### config.mk
export PLATFORM = ihp-sg13g2
export DESIGN_NAME = tfcall_responder
export DESIGN_NICKNAME = d
export VERILOG_FILES = /design/src/rtl/tfcall_pkg.sv /design/src/rtl/tfcall_eval.sv /design/src/rtl/tfcall_responder.sv
export SDC_FILE = /design/constraint.sdc
export NUM_CORES = 1
export LEC_CHECK = 0
export BUFFER_PORTS_ARGS = -buffer_cell sg13g2_buf_1
export CORE_ASPECT_RATIO = 1.25
export CORE_MARGIN = 20
export CORE_UTILIZATION = 28
export CTS_BUF_LIST = sg13g2_buf_2 sg13g2_buf_4 sg13g2_buf_8
export CTS_CLUSTER_DIAMETER = 100
export DETAILED_ROUTE_END_ITERATION = 12
export GPL_ROUTABILITY_DRIVEN = 0
export PLACE_DENSITY = 0.45
export SYNTH_ARGS = -nofsm -noshare
export SYNTH_HDL_FRONTEND = slang
export SYNTH_SLANG_ARGS = --single-unit
### constraint.sdc
create_clock -name clk -period 1.3 [get_ports clk]
set_clock_uncertainty 0.15 [all_clocks]
set_input_delay 0.195 -clock clk [delete_from_list [all_inputs] [get_ports clk]]
set_output_delay 0.195 -clock clk [all_outputs]
set_load 0.01 [all_outputs]
### src/rtl/tfcall_pkg.sv
// Shared definitions for the task/function call responder: data widths,
// function ids, error codes, FSM state encoding and the per-function arity table.
package tfcall_pkg;

  localparam int unsigned DATA_W  = 8;
  localparam int unsigned NARGS_W = 3;
  localparam int unsigned DBL_W   = 4;
  localparam int unsigned FUNC_W  = 2;
  localparam int unsigned ERR_W   = 2;

  localparam logic [FUNC_W-1:0] FN_SUM     = 2'd0;
  localparam logic [FUNC_W-1:0] FN_DOUBLE  = 2'd1;
  localparam logic [FUNC_W-1:0] FN_NO_ARGS = 2'd2;
  localparam logic [FUNC_W-1:0] FN_UNDEF   = 2'd3;

  localparam logic [ERR_W-1:0] ERR_OK       = 2'd0;
  localparam logic [ERR_W-1:0] ERR_TOO_FEW  = 2'd1;
  localparam logic [ERR_W-1:0] ERR_TOO_MANY = 2'd2;
  localparam logic [ERR_W-1:0] ERR_UNDEF    = 2'd3;

  typedef enum logic [1:0] {
    ST_IDLE = 2'd0,
    ST_ARGS = 2'd1,
    ST_EXEC = 2'd2,
    ST_RESP = 2'd3
  } state_t;

  // Call header as latched on acceptance
  typedef struct packed {
    logic [FUNC_W-1:0]  func;
    logic [NARGS_W-1:0] nargs;
    logic               discard;
  } call_hdr_t;

  // Expected argument count per function id (undefined id reports 0; it errors anyway)
  function automatic logic [NARGS_W-1:0] func_arity(input logic [FUNC_W-1:0] fn);
    logic [NARGS_W-1:0] ar;
    case (fn)
      FN_SUM:    ar = NARGS_W'(2);
      FN_DOUBLE: ar = NARGS_W'(1);
      default:   ar = NARGS_W'(0);
    endcase
    return ar;
  endfunction

endpackage

### src/rtl/tfcall_eval.sv
// Combinational evaluator: arity check and built-in function result.
// Ports:
//   i_func      function id
//   i_nargs     number of argument beats the caller sent
//   i_a0, i_a1  first two captured arguments
//   o_result_c  function result (0 whenever an error is reported)
//   o_err_c     error code
module tfcall_eval
  import tfcall_pkg::*;
(
  input  logic [FUNC_W-1:0]  i_func,
  input  logic [NARGS_W-1:0] i_nargs,
  input  logic [DATA_W-1:0]  i_a0,
  input  logic [DATA_W-1:0]  i_a1,
  output logic [DATA_W-1:0]  o_result_c,
  output logic [ERR_W-1:0]   o_err_c
);

  logic [NARGS_W-1:0] w_arity;

  // Undefined id wins over arity; result only driven on success
  always_comb begin
    w_arity    = func_arity(i_func);
    o_err_c    = ERR_OK;
    o_result_c = '0;
    if (i_func == FN_UNDEF) begin
      o_err_c = ERR_UNDEF;
    end else if (i_nargs < w_arity) begin
      o_err_c = ERR_TOO_FEW;
    end else if (i_nargs > w_arity) begin
      o_err_c = ERR_TOO_MANY;
    end else begin
      case (i_func)
        FN_SUM:     o_result_c = i_a0 + i_a1;
        // Shift left within DBL_W bits drops the top operand bit, zero-extended
        FN_DOUBLE:  o_result_c = DATA_W'({i_a0[DBL_W-2:0], 1'b0});
        FN_NO_ARGS: o_result_c = DATA_W'(1);
        default:    o_result_c = '0;
      endcase
    end
  end

endmodule

### src/rtl/tfcall_responder.sv
// Callee end of the call channel: accepts a header, drains the argument
// stream, evaluates the function and returns a result or error code.
// Ports:
//   clk, rst_n                      clock, synchronous active-low reset
//   call_valid/ready, call_func,
//   call_nargs, call_discard        call header handshake (ready only in IDLE)
//   arg_valid/ready, arg_data       argument stream (ready only while draining)
//   ret_valid/ready, ret_data,
//   ret_err                         response, held until accepted
module tfcall_responder
  import tfcall_pkg::*;
(
  input  logic               clk,
  input  logic               rst_n,
  input  logic               call_valid,
  output logic               call_ready,
  input  logic [FUNC_W-1:0]  call_func,
  input  logic [NARGS_W-1:0] call_nargs,
  input  logic               call_discard,
  input  logic               arg_valid,
  output logic               arg_ready,
  input  logic [DATA_W-1:0]  arg_data,
  output logic               ret_valid,
  input  logic               ret_ready,
  output logic [DATA_W-1:0]  ret_data,
  output logic [ERR_W-1:0]   ret_err
);

  state_t             r_state,      w_state_nxt;
  call_hdr_t          r_hdr,        w_hdr_nxt;
  logic [NARGS_W-1:0] r_cnt,        w_cnt_nxt;
  logic [DATA_W-1:0]  r_a0,         w_a0_nxt;
  logic [DATA_W-1:0]  r_a1,         w_a1_nxt;
  logic               r_call_ready, w_call_ready_nxt;
  logic               r_arg_ready,  w_arg_ready_nxt;
  logic               r_ret_valid,  w_ret_valid_nxt;
  logic [DATA_W-1:0]  r_ret_data,   w_ret_data_nxt;
  logic [ERR_W-1:0]   r_ret_err,    w_ret_err_nxt;

  logic [DATA_W-1:0]  w_result;
  logic [ERR_W-1:0]   w_err;

  tfcall_eval u_eval (
    .i_func     (r_hdr.func),
    .i_nargs    (r_hdr.nargs),
    .i_a0       (r_a0),
    .i_a1       (r_a1),
    .o_result_c (w_result),
    .o_err_c    (w_err)
  );

  // State and output registers
  always_ff @(posedge clk) begin
    if (!rst_n) begin
      r_state      <= ST_IDLE;
      r_hdr        <= '0;
      r_cnt        <= '0;
      r_a0         <= '0;
      r_a1         <= '0;
      r_call_ready <= 1'b1;
      r_arg_ready  <= 1'b0;
      r_ret_valid  <= 1'b0;
      r_ret_data   <= '0;
      r_ret_err    <= ERR_OK;
    end else begin
      r_state      <= w_state_nxt;
      r_hdr        <= w_hdr_nxt;
      r_cnt        <= w_cnt_nxt;
      r_a0         <= w_a0_nxt;
      r_a1         <= w_a1_nxt;
      r_call_ready <= w_call_ready_nxt;
      r_arg_ready  <= w_arg_ready_nxt;
      r_ret_valid  <= w_ret_valid_nxt;
      r_ret_data   <= w_ret_data_nxt;
      r_ret_err    <= w_ret_err_nxt;
    end
  end

  // Next-state and next-output logic
  always_comb begin
    w_state_nxt     = r_state;
    w_hdr_nxt       = r_hdr;
    w_cnt_nxt       = r_cnt;
    w_a0_nxt        = r_a0;
    w_a1_nxt        = r_a1;
    w_ret_valid_nxt = r_ret_valid;
    w_ret_data_nxt  = r_ret_data;
    w_ret_err_nxt   = r_ret_err;

    case (r_state)
      ST_IDLE: begin
        if (call_valid && r_call_ready) begin
          w_hdr_nxt.func    = call_func;
          w_hdr_nxt.nargs   = call_nargs;
          w_hdr_nxt.discard = call_discard;
          w_cnt_nxt         = '0;
          w_a0_nxt          = '0;
          w_a1_nxt          = '0;
          w_state_nxt       = (call_nargs == '0) ? ST_EXEC : ST_ARGS;
        end
      end
      ST_ARGS: begin
        if (arg_valid && r_arg_ready) begin
          // Only the first two beats matter; the rest are drained and dropped
          if (r_cnt == NARGS_W'(0)) w_a0_nxt = arg_data;
          if (r_cnt == NARGS_W'(1)) w_a1_nxt = arg_data;
          w_cnt_nxt = r_cnt + NARGS_W'(1);
          if (r_cnt == r_hdr.nargs - NARGS_W'(1)) w_state_nxt = ST_EXEC;
        end
      end
      ST_EXEC: begin
        if ((w_err == ERR_OK) && r_hdr.discard) begin
          w_state_nxt = ST_IDLE;
        end else begin
          w_ret_valid_nxt = 1'b1;
          w_ret_data_nxt  = w_result;
          w_ret_err_nxt   = w_err;
          w_state_nxt     = ST_RESP;
        end
      end
      ST_RESP: begin
        if (ret_ready) begin
          w_ret_valid_nxt = 1'b0;
          w_ret_data_nxt  = '0;
          w_ret_err_nxt   = ERR_OK;
          w_state_nxt     = ST_IDLE;
        end
      end
      default: w_state_nxt = ST_IDLE;
    endcase

    // Handshake readies follow the state being entered so they are valid on arrival
    w_call_ready_nxt = (w_state_nxt == ST_IDLE);
    w_arg_ready_nxt  = (w_state_nxt == ST_ARGS);
  end

  assign call_ready = r_call_ready;
  assign arg_ready  = r_arg_ready;
  assign ret_valid  = r_ret_valid;
  assign ret_data   = r_ret_data;
  assign ret_err    = r_ret_err;

endmodule

After elaboration in Yosys (flattened, before gate mapping)
Cells that the tools add are included.

RAM bits: 0. Logic and storage cells: 82. Output and inout bits: 13. Bits in registers: 40. Latch bits: 0. Memories: 0. Bits of input ports: 19. Memory bits (read-only): 0.

Reductions and logical operators: 16. Shift-type cells: 0. Bitwise gates (word level): 0. $add $sub $neg: 3. $mul: 0. Divide/modulo/power cells: 0. Multiplexer cells: 34. Magnitude comparators: 2. Equal/unequal tests: 15.

Operator list (number): two-way mux 8 bit (10); case mux 8 bit (2 select lines) (3); case mux 8 bit (3 select lines) (1); two-way mux 2 bit (11); != test 2 bit, second input constant (6); adder 8 bit (1); == test 2 bit, second input constant (4); zero test 2 bit (4); case mux 2 bit (2 select lines) (2); case mux 2 bit (4 select lines) (1); AND reduction 4 bit (2); == test 2 x 1 -> 1 bit, second input constant (3); zero test 3 bit (2); two-way mux 3 bit (2); case mux 3 bit (2 select lines) (1); AND reduction 3 bit (2); nonzero test 2 bit (2); adder 3 x 1 -> 3 bit, second input constant (1); == test 3 x 1 -> 1 bit, second input constant (1); == test 3 bit (1); > comparator 3 x 2 -> 1 bit (1); logical AND 1 bit (3); < comparator 3 x 2 -> 1 bit (1); subtractor 3 x 1 -> 3 bit, second input constant (1); other kinds (3) (4).

Longest topological paths before layout
Gate-level depths: netlist of the first run.

Depth after elaboration: 11. Depth in mapped cells: 9. Gate-level depth less buffers: 7.

Hierarchy
A second synthesis of the first run with hierarchy kept.

Cell total of the unflattened synthesis: 293. Area total of the unflattened synthesis: 4278.2 µm².

Modules (own cells, without submodules): tfcall_responder (times used 1, cells each 214, area an instance 3523.4 µm², sequential area each 1959.6 µm²); tfcall_eval (times used 1, cells each 79, area an instance 754.8 µm², sequential area each 0.0 µm²).

Worst setup path after synthesis of the first run
OpenSTA, ideal clock, no wires.

Path type: reg2reg. Start point: register r_hdr[4] (netlist bit). End point: register r_ret_data[7] (netlist: ret_data[7]). Stages on the path, launching flop included: 10. Path slack: -142 ps. Data required time: 1030 ps. Path buffers: 2. Period minus slack after synthesis: 1442 ps. Setup time: 120 ps. Arrival time: 1172 ps. Path through: dfrbpq_1 > buf_16 > a21o_1 > nand3b_1 > or3_1 > or4_1 > buf_4 > or3_1 > a21o_1 > nand4_1.

Word-level cells in the longest chain between the ends: 10. Elaborated cells on any way between the ends: 20. Those cells by class: order compare: 2; eq/ne: 4; mux: 10; reduce/logical: 4.

RTL lines: from (decl) (RTL line tfcall_responder.sv:30) `call_hdr_t r_hdr, w_hdr_nxt;`; from (signal assigned) (RTL line tfcall_responder.sv:67) `r_hdr <= w_hdr_nxt;`; == test 2 x 1 -> 1 bit or zero test 2 bit (tied branches) (RTL line tfcall_pkg.sv:38, tfcall_eval.sv:33); case mux 2 bit (2 select lines) (RTL line tfcall_pkg.sv:38) `case (fn)`; > comparator 3 x 2 -> 1 bit (RTL line tfcall_eval.sv:30) `end else if (i_nargs > w_arity) begin`; two-way mux 2 bit (RTL line tfcall_eval.sv:30); two-way mux 2 bit (RTL line tfcall_eval.sv:28) `end else if (i_nargs < w_arity) begin`; two-way mux 2 bit (RTL line tfcall_eval.sv:26) `if (i_func == FN_UNDEF) begin`; zero test 2 bit (RTL line tfcall_responder.sv:112) `if ((w_err == ERR_OK) && r_hdr.discard) begin`; logical AND 1 bit (RTL line tfcall_responder.sv:112); != test 2 bit (no line); AND reduction 3 bit (no line); to (signal assigned) (RTL line tfcall_responder.sv:74) `r_ret_data <= w_ret_data_nxt;`; to (decl) (RTL line tfcall_responder.sv:37) `logic [DATA_W-1:0] r_ret_data, w_ret_data_nxt;`.

Several ways; a longest one is shown, not always the timed one. The select of a mux whose other input is x is not followed. A chain may end at the register's enable or synchronous reset.

Worst setup path after layout of the first run
Start point: register r_hdr[1] (netlist bit). End point: register r_ret_data[7] (netlist: ret_data[7]).

Word-level cells in the longest chain between the ends: 8. Elaborated cells on any way between the ends: 14. Those cells by class: order compare: 2; eq/ne: 1; mux: 8; reduce/logical: 3.

RTL lines (RTL line): > comparator 3 x 2 -> 1 bit (tfcall_eval.sv:30); two-way mux 2 bit (tfcall_eval.sv:30); two-way mux 2 bit (tfcall_eval.sv:28); two-way mux 2 bit (tfcall_eval.sv:26); zero test 2 bit (tfcall_responder.sv:112); logical AND 1 bit (tfcall_responder.sv:112); != test 2 bit (no line); AND reduction 3 bit (no line).

Several ways; a longest one is shown, not always the timed one. The select of a mux whose other input is x is not followed.

==> parameters.txt, run 1 <==
Parameter                              Value

Run status
  Run status    finished with violations
  Failing checks    negative setup slack

Global routing
  Global-route wire length before repair    15000 µm
  Layer with the highest usage    Metal2
  Number of antenna violations at the first check in global routing    0
  Total track usage    4.83%
  Fraction of Metal3 tracks used by global routing    7.13%
  Metal4 routing resource usage after global routing    0%
  Metal2 track demand over resource    12.9%
  Maximum number of pins on one net before global-route repair    9
  Sum of overflow across all layers after global routing    0
  Via count of the first global-routing pass    2365

Cells and area
  Layout cell share with drive strength beyond 1    14.4%
  Final nets    452
  Final std cell area, no fill    5760 µm²
  Antenna fix cells    0
  Number of standard cells in the final layout excluding fillers    437
  Area Overhead vs Synth    28.6%
  Total of fill cells in the finished design    1027

Placement
  Placed wire-length estimate    7350 µm
  Total of buffers placed on input and output ports    31
  Cell total after placement    408
  Instance area after placement    5320 µm²
  Minimum setup slack after placement    -113 ps

Clock network
  Clock-pin transition on the worst setup and hold timing paths    50 ps
  Total number of H-tree levels    3
  Largest buffer count on any clock path    2
  Root Driver    sg13g2_buf_4
  CTS hold repair buffers    0
  Inserted Clock Buffers    9
  Clk sinks    40
  Clock latency of the later-clocked register in the worst-skew pair    240 ps
  CTS tree    done

Power
  Fraction of power consumed by sequential logic    51.0%
  Clock share of power    16.9%
  Total leakage power    615 nW
  Internal Power    0.00288 W
  Switching power    0.00102 W
  Fraction of power spent switching nets    26.2%
  Worst voltage drop across the vdd grid    0.00748 V
  Total power divided by cell area    677 nW/µm²
  Comb pwr share    32.1%

Timing
  Summed negative setup slack over all endpoints    -1280 ps
  Unrepaired setup endpoints after global routing    true
  Highest Clock Rate    0.718 GHz
  Final Hold Vio Count    0
  Final count of pins violating max slew    0
  Pins over their fanout limit    0
  Worst slew slack as a fraction of its limit    90.1%
  Final hold slack    55.8 ps
  Final clock period utilization by the worst path    107%
  Final critical path time including I/O delays and setup    1390 ps
  Minimum setup slack in the final design    -92.0 ps
  Slew at the pin closest to its max-slew limit    247 ps
  Final setup viols    29

Yosys
  Basic-gate share of the synthesized area counting and, or, nand and nor cells    24.7%
  Post-Syn Area per Cell    15.5 µm²
  Multiplexer share of the synthesized area    7.33%
  Cells taking the most area after synthesis    sg13g2_dfrbpq_1, sg13g2_mux2_1, sg13g2_a21oi_1
  Post-synthesis cell area    4480 µm²
  Share of the synthesized netlist area taken by xor and xnor gates    5.18%
  Biggest area consumer among synthesized cells    sg13g2_dfrbpq_1
  Compound-Gate Fraction of Synth Area    12.3%
  Count of distinct cell types in the synthesized netlist    32
  Proportion of synthesized chip area in sequential cells    43.7%
  Warning count from the yosys run    1
  Synthesized flop and latch total    40
  Post-synth top area share    43.7%
  Synth Instances    289
  Main combinational cell family by area after synthesis    simple AND/OR/NAND/NOR gates

Die
  Total number of placement rows    36
  Effective utilization at floorplan    29.2%
  Count of pins on the block boundary    32
  Std-Cell Core Area    15300 µm²
  Total die area    27800 µm²
  Number of tap instances    0
  Height of the die    181 µm
  Die boundary width    153 µm

Critical path
  CP startpoint kind    register
  Crit. End Element    register
  Arrival @ worst endpoint    1360 ps
  Startpoint of the lowest-slack register-to-register path    r_hdr[1]$_SDFFE_PN0P_
  Maximum fanout along the worst path    4
  Critical path data required time    1260 ps
  Type of the setup path with the least slack    reg2reg
  Worst setup path startpoint    r_hdr[1]$_SDFFE_PN0P_

Routing
  Antenna Nets Post-Route    0
  Number of remaining DRC errors    0
  Wire length reported by the detailed router    9430 µm
  Via density    5.23
  DR WL/cell    21.6 µm
  DRC violation total after the first TritonRoute iteration    109
  DR vias    2284
  Number of optimization iterations in the first detailed-route pass    4

Job
  Max-capacitance violation count    0

Worst hold path
  Hold path startpoint    arg_data[4]
  Worst min-delay path category    in2reg
==> cell families (layout without fill, tap and decap cells) <==
kind of cell    count (synthesis)  after routing
flops                          40             40
compound gates                 57             57
simple gates                  126            126
other cells                     1             40
xor+xnor                       16             16
buf+inv                        31            140
mux                            18             18
==> power by group through the flow <==
stage	Combinational, W	Sequential, W	Clock [W]
3_5_place_dp	0.00110	0.00201	0
5_1_grt	0.00137	0.00200	0.000740
3_3_place_gp	0.00111	0.00200	0
4_1_cts	0.00120	0.00199	0.000686
2_1_floorplan	0.000800	0.00200	0
6_report	0.00125	0.00199	0.000658
==> area by class of cell <==
class / instances / area [µm²] / area share (%)
Multi-Input combinational cell: 217 / 2300 / 39.9
Sequential cell: 40 / 1970 / 34.2
Timing Repair Buffer: 110 / 938 / 16.3
Tie cell: 40 / 290 / 5.04
Clock buffer: 15 / 185 / 3.21
Inverter: 15 / 83.5 / 1.45
==> critical path, stage by stage, from the launching register on <==
cell and delay (ps):
sg13g2_dfrbpq_2 210, sg13g2_o21ai_1 110, sg13g2_nand3b_1 110, sg13g2_or3_1 170, sg13g2_or4_1 200, sg13g2_or3_1 160
sg13g2_a21o_1 120, sg13g2_nand4_1 40
==> state kept, by name, summed over array words and instances, names as in the netlist <==
| register | flops |
|---|---|
| arg_ready | 1 |
| call_ready | 1 |
| r_a0 | 8 |
| r_a1 | 8 |
| r_cnt | 3 |
| r_hdr | 6 |
| r_state | 2 |
| ret_data | 8 |
| ret_err | 2 |
| ret_valid | 1 |
==> stage by stage <==
| step | util, % | total power (W) |
|---|---|---|
| global placement | 34.7 | 0.00311 |
| floorplan | - | 0.00280 |
| CTS | 36.9 | 0.00388 |
| finish | 37.5 | 0.00390 |
| global route | 37.5 | 0.00411 |
| detailed placement | 34.7 | 0.00311 |
==> layer usage <==
metal	wire length (µm)	vias to the layer above	share of wire [%]
Metal5	0	-	0
Metal4	106	0	1.1
Metal3	3930	30	42
Metal2	5400	987	57
Metal1	-	1267	-
==> final timing paths <==
path | endpoint | depth (start not counted) | slack (ps)
min | r_a1[4]$_SDFFE_PN0P_ | 4 | 60
max reg2reg | ret_data[7]$_SDFFE_PN0P_ | 7 | -90
min reg2reg | ret_data[6]$_SDFFE_PN0P_ | 2 | 150
max | ret_data[7]$_SDFFE_PN0P_ | 7 | -90
==> synthesized netlist by cell type, drive strengths merged <==
library cell / count
inv: 15
mux2: 18
nor2b: 6
nand3b: 3
o21ai: 20
and3: 2
or3: 5
nor3: 2
tiehi: 1
nand3: 21
nor4: 2
a21oi: 24
buf: 16
nand2b: 3
a21o: 7
nor2: 26
dfrbpq: 40
or2: 14
xor2: 4
a22oi: 6
xnor2: 12
nand2: 27
or4: 1
and4: 1
and2: 10
nand4: 3
==> timing repair <==
item | CTS | global route
resized for setup | 16 | 14
setup buffers | 14 | 6
endpoints found under the setup margin | 29 | 32
hold endpoints to repair | 0 | 0
pin swaps | 13 | 12
==> cell usage in the layout (no fill, tap or decap), types with 2 or more instances in the layout <==
cell type | Yosys | routed
sg13g2_a21o_1 | 7 | 7
sg13g2_a21oi_1 | 24 | 18
sg13g2_a21oi_2 | 0 | 6
sg13g2_a22oi_1 | 6 | 6
sg13g2_and2_1 | 10 | 10
sg13g2_and3_1 | 2 | 2
sg13g2_buf_1 | 7 | 87
sg13g2_buf_2 | 2 | 21
sg13g2_buf_4 | 5 | 11
sg13g2_buf_8 | 1 | 6
sg13g2_dfrbpq_1 | 40 | 36
sg13g2_dfrbpq_2 | 0 | 4
sg13g2_inv_1 | 15 | 14
sg13g2_mux2_1 | 17 | 17
sg13g2_nand2_1 | 26 | 24
sg13g2_nand2_2 | 1 | 3
sg13g2_nand2b_1 | 3 | 3
sg13g2_nand3_1 | 21 | 21
sg13g2_nand3b_1 | 3 | 3
sg13g2_nand4_1 | 3 | 3
sg13g2_nor2_1 | 26 | 18
sg13g2_nor2_2 | 0 | 8
sg13g2_nor2b_1 | 6 | 5
sg13g2_nor3_1 | 2 | 2
sg13g2_nor4_1 | 2 | 2
sg13g2_o21ai_1 | 20 | 20
sg13g2_or2_1 | 14 | 14
sg13g2_or3_1 | 5 | 4
sg13g2_tiehi | 1 | 40
sg13g2_xnor2_1 | 12 | 12
sg13g2_xor2_1 | 4 | 4
No activity file was read; power rests on OpenSTA's default activity.
==> run 2: changes to the inputs <==
--- a/config.mk
+++ b/config.mk
@@ -14,6 +14,7 @@
 export DETAILED_ROUTE_END_ITERATION = 12
 export GPL_ROUTABILITY_DRIVEN = 0
 export PLACE_DENSITY = 0.45
+export RECOVER_POWER = 100
 export SYNTH_ARGS = -nofsm -noshare
 export SYNTH_HDL_FRONTEND = slang
 export SYNTH_SLANG_ARGS = --single-unit
==> parameters.txt, run 2 (synthesized netlist as in run 1, its figures left out) <==
Parameter                              Value

Run status
  Run status    finished with violations
  Failing checks    negative setup slack

Timing
  Summed negative setup slack over all endpoints    -1520 ps (-241 ps)
  Final hold slack    55.8 ps (unchanged)
  Final Hold Vio Count    0 (unchanged)
  Worst slew slack as a fraction of its limit    90.1% (unchanged)
  Final setup viols    29 (unchanged)
  Highest Clock Rate    0.718 GHz (unchanged)
  Final critical path time including I/O delays and setup    1390 ps (unchanged)
  Minimum setup slack in the final design    -92.0 ps (unchanged)
  Final count of pins violating max slew    0 (unchanged)
  Slew at the pin closest to its max-slew limit    247 ps (unchanged)
  Final clock period utilization by the worst path    107% (unchanged)
  Pins over their fanout limit    0 (unchanged)
  Unrepaired setup endpoints after global routing    true

Power
  Internal Power    0.00287 W (about the same)
  Fraction of power consumed by sequential logic    51.0% (about the same)
  Switching power    0.00102 W (about the same)
  Total power divided by cell area    676 nW/µm² (about the same)
  Comb pwr share    32.1% (about the same)
  Total leakage power    615 nW (about the same)
  Fraction of power spent switching nets    26.2% (about the same)
  Worst voltage drop across the vdd grid    0.00748 V (unchanged)
  Clock share of power    16.9% (about the same)

Routing
  WL Metal2    5400 µm (unchanged)
  Metal3 wire length    3930 µm (unchanged)
  Wire length reported by the detailed router    9430 µm (unchanged)
  Number of optimization iterations in the first detailed-route pass    4 (unchanged)
  DR vias    2284 (unchanged)
  DR WL/cell    21.6 µm (unchanged)
  Number of remaining DRC errors    0 (unchanged)
  Metal4 routed WL    106 µm (unchanged)
  Antenna Nets Post-Route    0 (unchanged)
  Via density    5.23 (unchanged)
  DRC violation total after the first TritonRoute iteration    109 (unchanged)

Critical path
  Type of the setup path with the least slack    reg2reg
  Critical path cell sequence    o21ai_1, nand3b_1, or3_1, or4_1, or3_1, a21o_1, nand4_1
  Kind of cell adding the most delay to the critical path    simple AND/OR/NAND/NOR gates
  Worst setup path startpoint    r_hdr[1]$_SDFFE_PN0P_
  Worst stage delay on the critical path    210 ps (about the same)
  Startpoint of the lowest-slack register-to-register path    r_hdr[1]$_SDFFE_PN0P_
  Buffers & Inverters on Critical Path    0 (unchanged)
  Master of the slowest instance on the critical path    sg13g2_dfrbpq_2
  CP startpoint kind    register
  Crit. End Element    register
  Library cell appearing most often on the critical path    sg13g2_or3_1
  Arrival @ worst endpoint    1360 ps (about the same)
  Maximum fanout along the worst path    4 (unchanged)
  Critical path data required time    1260 ps (about the same)

Die
  Count of pins on the block boundary    32 (unchanged)
  Std-Cell Core Area    15300 µm² (unchanged)
  Total number of placement rows    36 (unchanged)
  Effective utilization at floorplan    29.2% (unchanged)
  Number of tap instances    0 (unchanged)
  Total die area    27800 µm² (unchanged)
  Height of the die    181 µm (unchanged)
  Die boundary width    153 µm (unchanged)

Clock network
  Clock latency of the later-clocked register in the worst-skew pair    240 ps (about the same)
  CTS hold repair buffers    0 (unchanged)
  Clk sinks    40 (unchanged)
  Total number of H-tree levels    3 (unchanged)
  CTS tree    done
  Largest buffer count on any clock path    2 (unchanged)
  Clock-pin transition on the worst setup and hold timing paths    50 ps (about the same)
  Inserted Clock Buffers    9 (unchanged)
  Root Driver    sg13g2_buf_4

Global routing
  Total track usage    4.83% (unchanged)
  Number of antenna violations at the first check in global routing    0 (unchanged)
  Sum of overflow across all layers after global routing    0 (unchanged)
  Via count of the first global-routing pass    2365 (unchanged)
  Maximum number of pins on one net before global-route repair    9 (unchanged)
  Global-route wire length before repair    15000 µm (unchanged)

Cells and area
  Most frequent cells in the layout    sg13g2_buf_1, sg13g2_tiehi, sg13g2_dfrbpq_1
  Utilization of the core after routing    37.5% (about the same)
  Layout cell share with drive strength beyond 1    14.2% (-0.23 points)
  Combined area of the multi-input logic cells    2300 µm² (unchanged)
  Final nets    452 (unchanged)
  Seq. cell area    1970 µm² (about the same)
  Final std cell area, no fill    5760 µm² (about the same)
  Antenna fix cells    0 (unchanged)
  Area Overhead vs Synth    28.5% (about the same)
  Total of fill cells in the finished design    1028 (+0.097%)
  Most common library cell in the layout ignoring fill and taps    sg13g2_buf_1

Placement
  Placed wire-length estimate    7350 µm (unchanged)
  Instance area after placement    5320 µm² (unchanged)
  Total of buffers placed on input and output ports    31 (unchanged)

Worst hold path
  Hold path startpoint    arg_data[4]
  Worst min-delay path category    in2reg

Job
  Max-capacitance violation count    0 (unchanged)
-- run 2: final cells by class --
type	count	area share, %
tie	40	5.04
sequential	40	34.1
inverter	15	1.45
timing repair buffer	110	16.3
multi-input combinational	217	39.9
clock buffer	15	3.21
-- run 2: metal layers --
metal / global-route usage [%] / vias to the layer above / part of all wire (%)
Metal1: - / 1267 / -
Metal2: 12.9 / 987 / 57
Metal3: 7.13 / 30 / 42
Metal4: 0 / 0 / 1.1
Metal5: 0 / - / 0
-- run 2: through the flow --
step	instances	setup WS (ps)	power, W
2_1_floorplan	328	-116	0.00280
3_3_place_gp	408	-95.7	0.00311
3_5_place_dp	408	-113	0.00311
4_1_cts	436	-78.6	0.00388
5_1_grt	437	-192	0.00411
6_report	437	-92.0	0.00389
-- run 2: final timing paths --
path,to,slack (ps),cells after the start
min,r_a1[4]$_SDFFE_PN0P_,60,4
min reg2reg,ret_data[6]$_SDFFE_PN0P_,150,2
max,ret_data[7]$_SDFFE_PN0P_,-90,7
max reg2reg,ret_data[7]$_SDFFE_PN0P_,-90,7
-- run 2: repair_timing --
item | 4_1_cts | 5_1_grt
pin swaps | 13 | 12
endpoints found under the setup margin | 29 | 32
resized for setup | 16 | 14
setup buffers | 14 | 6
-- run 2: power groups by stage --
| stage | Sequential [W] | Clock, W | Combinational (W) |
|---|---|---|---|
| global route | 0.00200 | 0.000740 | 0.00137 |
| floorplan | 0.00200 | 0 | 0.000800 |
| global placement | 0.00200 | 0 | 0.00111 |
| finish | 0.00199 | 0.000658 | 0.00125 |
| detailed placement | 0.00201 | 0 | 0.00110 |
| CTS | 0.00199 | 0.000686 | 0.00120 |
-- run 2: worst reg2reg max path: cells and delay by family (launching register included) --
kind	cells	stage delay (ps)
AND/OR/NAND/NOR	5	680
flip-flops	1	210
AO/OA/AOI/OAI	2	230
==> run 3: changes to the inputs <==
--- a/config.mk
+++ b/config.mk
@@ -5,6 +5,7 @@
 export SDC_FILE = /design/constraint.sdc
 export NUM_CORES = 1
 export LEC_CHECK = 0
+export ABC_AREA = 1
 export BUFFER_PORTS_ARGS = -buffer_cell sg13g2_buf_1
 export CORE_ASPECT_RATIO = 1.25
 export CORE_MARGIN = 20
==> parameters.txt, run 3 <==
Parameter                              Value

Run status
  Run status    finished with violations
  Failing checks    negative setup slack

Timing
  Final count of pins violating max slew    0 (unchanged)
  Final setup viols    14 (-52%)
  Unrepaired setup endpoints after global routing    true
  Final Hold Vio Count    0 (unchanged)
  Summed negative setup slack over all endpoints    -1840 ps (-318 ps)
  Highest Clock Rate    0.678 GHz (-5.6%)
  Final critical path time including I/O delays and setup    1480 ps (+83.4 ps)
  Final clock period utilization by the worst path    113% (+6.4 points)
  Slew at the pin closest to its max-slew limit    179 ps (-68.4 ps)
  Pins over their fanout limit    0 (unchanged)
  Worst slew slack as a fraction of its limit    92.9% (+2.7 points)
  Minimum setup slack in the final design    -175 ps (-83.4 ps)

Placement
  Instance area after placement    4880 µm² (-8.3%)
  Total of buffers placed on input and output ports    31 (unchanged)
  Cell total after placement    393 (-3.7%)
  Minimum setup slack after placement    -165 ps (-52.3 ps)
  Placed wire-length estimate    6170 µm (-16%)

Clock network
  CTS tree    done
  Total number of H-tree levels    3 (unchanged)
  Largest buffer count on any clock path    2 (unchanged)
  Clock latency of the later-clocked register in the worst-skew pair    240 ps (about the same)
  Inserted Clock Buffers    9 (unchanged)
  Root Driver    sg13g2_buf_4
  Clock-pin transition on the worst setup and hold timing paths    50 ps (about the same)
  Clk sinks    40 (unchanged)

Global routing
  Number of antenna violations at the first check in global routing    0 (unchanged)
  Maximum number of pins on one net before global-route repair    9 (unchanged)
  Sum of overflow across all layers after global routing    0 (unchanged)
  Total track usage    4.36% (-0.46 points)
  Via count of the first global-routing pass    2082 (-12%)
  Global-route wire length before repair    12400 µm (-18%)

Cells and area
  Final nets    438 (-3.1%)
  Combined area of the multi-input logic cells    1810 µm² (-21%)
  Area Overhead vs Synth    35.8%
  Most frequent cells in the layout    sg13g2_buf_1, sg13g2_o21ai_1, sg13g2_tiehi
  Antenna fix cells    0 (unchanged)
  Number of standard cells in the final layout excluding fillers    424 (-3.0%)
  Final std cell area, no fill    5370 µm² (-6.7%)
  Most common library cell in the layout ignoring fill and taps    sg13g2_buf_1
  Layout cell share with drive strength beyond 1    18.2% (+4.0 points)
  Seq. cell area    1970 µm² (unchanged)
  Total of fill cells in the finished design    924 (-10%)

Yosys
  Count of distinct cell types in the synthesized netlist    27 (-16%)
  Post-Syn Area per Cell    14.8 µm² (-4.8%)
  Post-synth top area share    49.6% (+5.8 points)
  Multiplexer share of the synthesized area    0% (-7.3 points)
  Synthesized flop and latch total    40 (unchanged)
  Cells taking the most area after synthesis    sg13g2_dfrbpq_1, sg13g2_a21oi_1, sg13g2_o21ai_1
  Compound-Gate Fraction of Synth Area    20.9% (+8.6 points)
  Top post-synthesis cells by count    sg13g2_a21oi_1, sg13g2_dfrbpq_1, sg13g2_o21ai_1
  Share of the synthesized netlist area taken by xor and xnor gates    2.94% (-2.2 points)
  Synth Instances    268 (-7.3%)
  Leading register cell type out of synthesis    sg13g2_dfrbpq_1
  Proportion of synthesized chip area in sequential cells    49.6% (+5.8 points)
  Basic-gate share of the synthesized area counting and, or, nand and nor cells    19.4% (-5.3 points)
  Biggest area consumer among synthesized cells    sg13g2_dfrbpq_1
  Most used standard cell by instance count after synthesis    sg13g2_a21oi_1
  Post-synthesis cell area    3950 µm² (-12%)
  Main combinational cell family by area after synthesis    compound AO/OA/AOI/OAI gates
  Warning count from the yosys run    1 (unchanged)

Die
  Total number of placement rows    34 (-5.6%)
  Number of tap instances    0 (unchanged)
  Count of pins on the block boundary    32 (unchanged)
  Std-Cell Core Area    13600 µm² (-11%)
  Die boundary width    146 µm (-4.5%)
  Total die area    25300 µm² (-9.0%)
  Effective utilization at floorplan    29.0% (-0.19 points)
  Height of the die    173 µm (-4.7%)

Power
  Total power divided by cell area    878 nW/µm² (+30%)
  Worst voltage drop across the vdd grid    0.00896 V (+20%)
  Fraction of power spent switching nets    30.4% (+4.2 points)
  Fraction of power consumed by sequential logic    49.6% (-1.4 points)
  Internal Power    0.00328 W (+14%)
  Comb pwr share    36.3% (+4.2 points)
  Total leakage power    528 nW (-14%)
  Clock share of power    14.1% (-2.8 points)
  Switching power    0.00143 W (+40%)

Routing
  Antenna Nets Post-Route    0 (unchanged)
  DRC violation total after the first TritonRoute iteration    56 (-49%)
  Number of remaining DRC errors    0 (unchanged)
  Via density    4.80 (-8.1%)
  Wire length reported by the detailed router    7750 µm (-18%)
  DR WL/cell    18.3 µm (-15%)
  Number of optimization iterations in the first detailed-route pass    4 (unchanged)
  DR vias    2037 (-11%)

Critical path
  Crit. End Element    register
  Worst stage delay on the critical path    220 ps (about the same)
  Type of the setup path with the least slack    reg2reg
  CP startpoint kind    register
  Master of the slowest instance on the critical path    sg13g2_dfrbpq_2
  Arrival @ worst endpoint    1450 ps (+90 ps)
  Critical path data required time    1270 ps (about the same)
  Maximum fanout along the worst path    5 (+1)
  Buffers & Inverters on Critical Path    5 (+5)
  Critical path cell sequence    inv_2, o21ai_1, nor2_1, a21o_1, nor3_2, nand3b_1, buf_4, inv_4, a21oi_2, buf_1, inv_2, o21ai_1, a21oi_1
  Kind of cell adding the most delay to the critical path    compound AO/OA/AOI/OAI gates

Worst hold path
  Worst min-delay path category    in2reg

Job
  Max-capacitance violation count    0 (unchanged)
==> run 3: cell types whose count changed in the layout (fill, tap and decap cells not counted), moves of 10 or more <==
| cell | previous run | this run |
|---|---|---|
| sg13g2_a21oi_1 | 18 | 34 |
| sg13g2_inv_1 | 14 | 28 |
| sg13g2_mux2_1 | 17 | 0 |
| sg13g2_nand2_2 | 3 | 19 |
| sg13g2_nand3_1 | 21 | 3 |
| sg13g2_o21ai_1 | 20 | 40 |
| sg13g2_or2_1 | 14 | 0 |
| sg13g2_xnor2_1 | 12 | 2 |
==> run 3: logic make-up (layout without fill, tap and decap cells) <==
group | count (synthesis) | in the layout
buf+inv | 43 | 160
compound gates | 88 | 88
simple gates | 88 | 88
other cells | 1 | 40
flops | 40 | 40
xor+xnor | 8 | 8
==> run 3: area by class of cell <==
cell class	instances	area share, %
inverters	36	4.05
flip-flops and latches	40	36.6
tie cells	40	5.41
multi-input cells	184	33.7
repair buffers	108	16.7
clock buffers	16	3.61
==> run 3: path summary, 6_finish.rpt <==
check                           startpoint                       end  slack, ps  depth (start not counted)
setup reg to reg     r_hdr[4]$_SDFFE_PN0P_  ret_data[0]$_SDFFE_PN0P_       -180                         13
setup / recovery     r_hdr[4]$_SDFFE_PN0P_  ret_data[0]$_SDFFE_PN0P_       -180                         13
hold reg to reg   ret_data[3]$_SDFFE_PN0P_  ret_data[3]$_SDFFE_PN0P_        150                          2
hold / removal                call_discard     r_hdr[0]$_SDFFE_PN0P_         10                          3
==> run 3: metal layers <==
metal / track usage (%) / wire length (µm)
Metal2: 11.5 / 4560
Metal3: 6.52 / 3170
Metal4: 0 / 13
Metal5: 0 / 0
==> run 3: repair_timing <==
item	in CTS	in global routing
hold endpoints to repair	8	0
setup buffers	7	2
endpoints found under the setup margin	14	34
pin swaps	3	6
hold buffers	6	0
gates resized for setup	20	14
==> run 3: power by group through the flow <==
stage	logic, W	registers [W]	clock network [W]
floorplan	0.000970	0.00237	0
global placement	0.00158	0.00235	0
detailed placement	0.00158	0.00236	0
CTS	0.00168	0.00234	0.000692
global route	0.00194	0.00237	0.000742
finish	0.00171	0.00234	0.000664
==> run 3: through the flow <==
step / utilization, % / hold slack, ps / power, W
after floorplan: - / 119 / 0.00334
after global placement: 35.8 / 135 / 0.00393
after detailed placement: 35.8 / 138 / 0.00394
after CTS: 38.9 / 4.95 / 0.00472
after global routing: 39.4 / 10.1 / 0.00505
final: 39.4 / 13.6 / 0.00472
==> run 3: tightest hold or removal path: cells and delay by family <==
| kind | cells | cell delay, ps |
|---|---|---|
| compound gates | 2 | 120 |
| buf+inv | 1 | 50 |
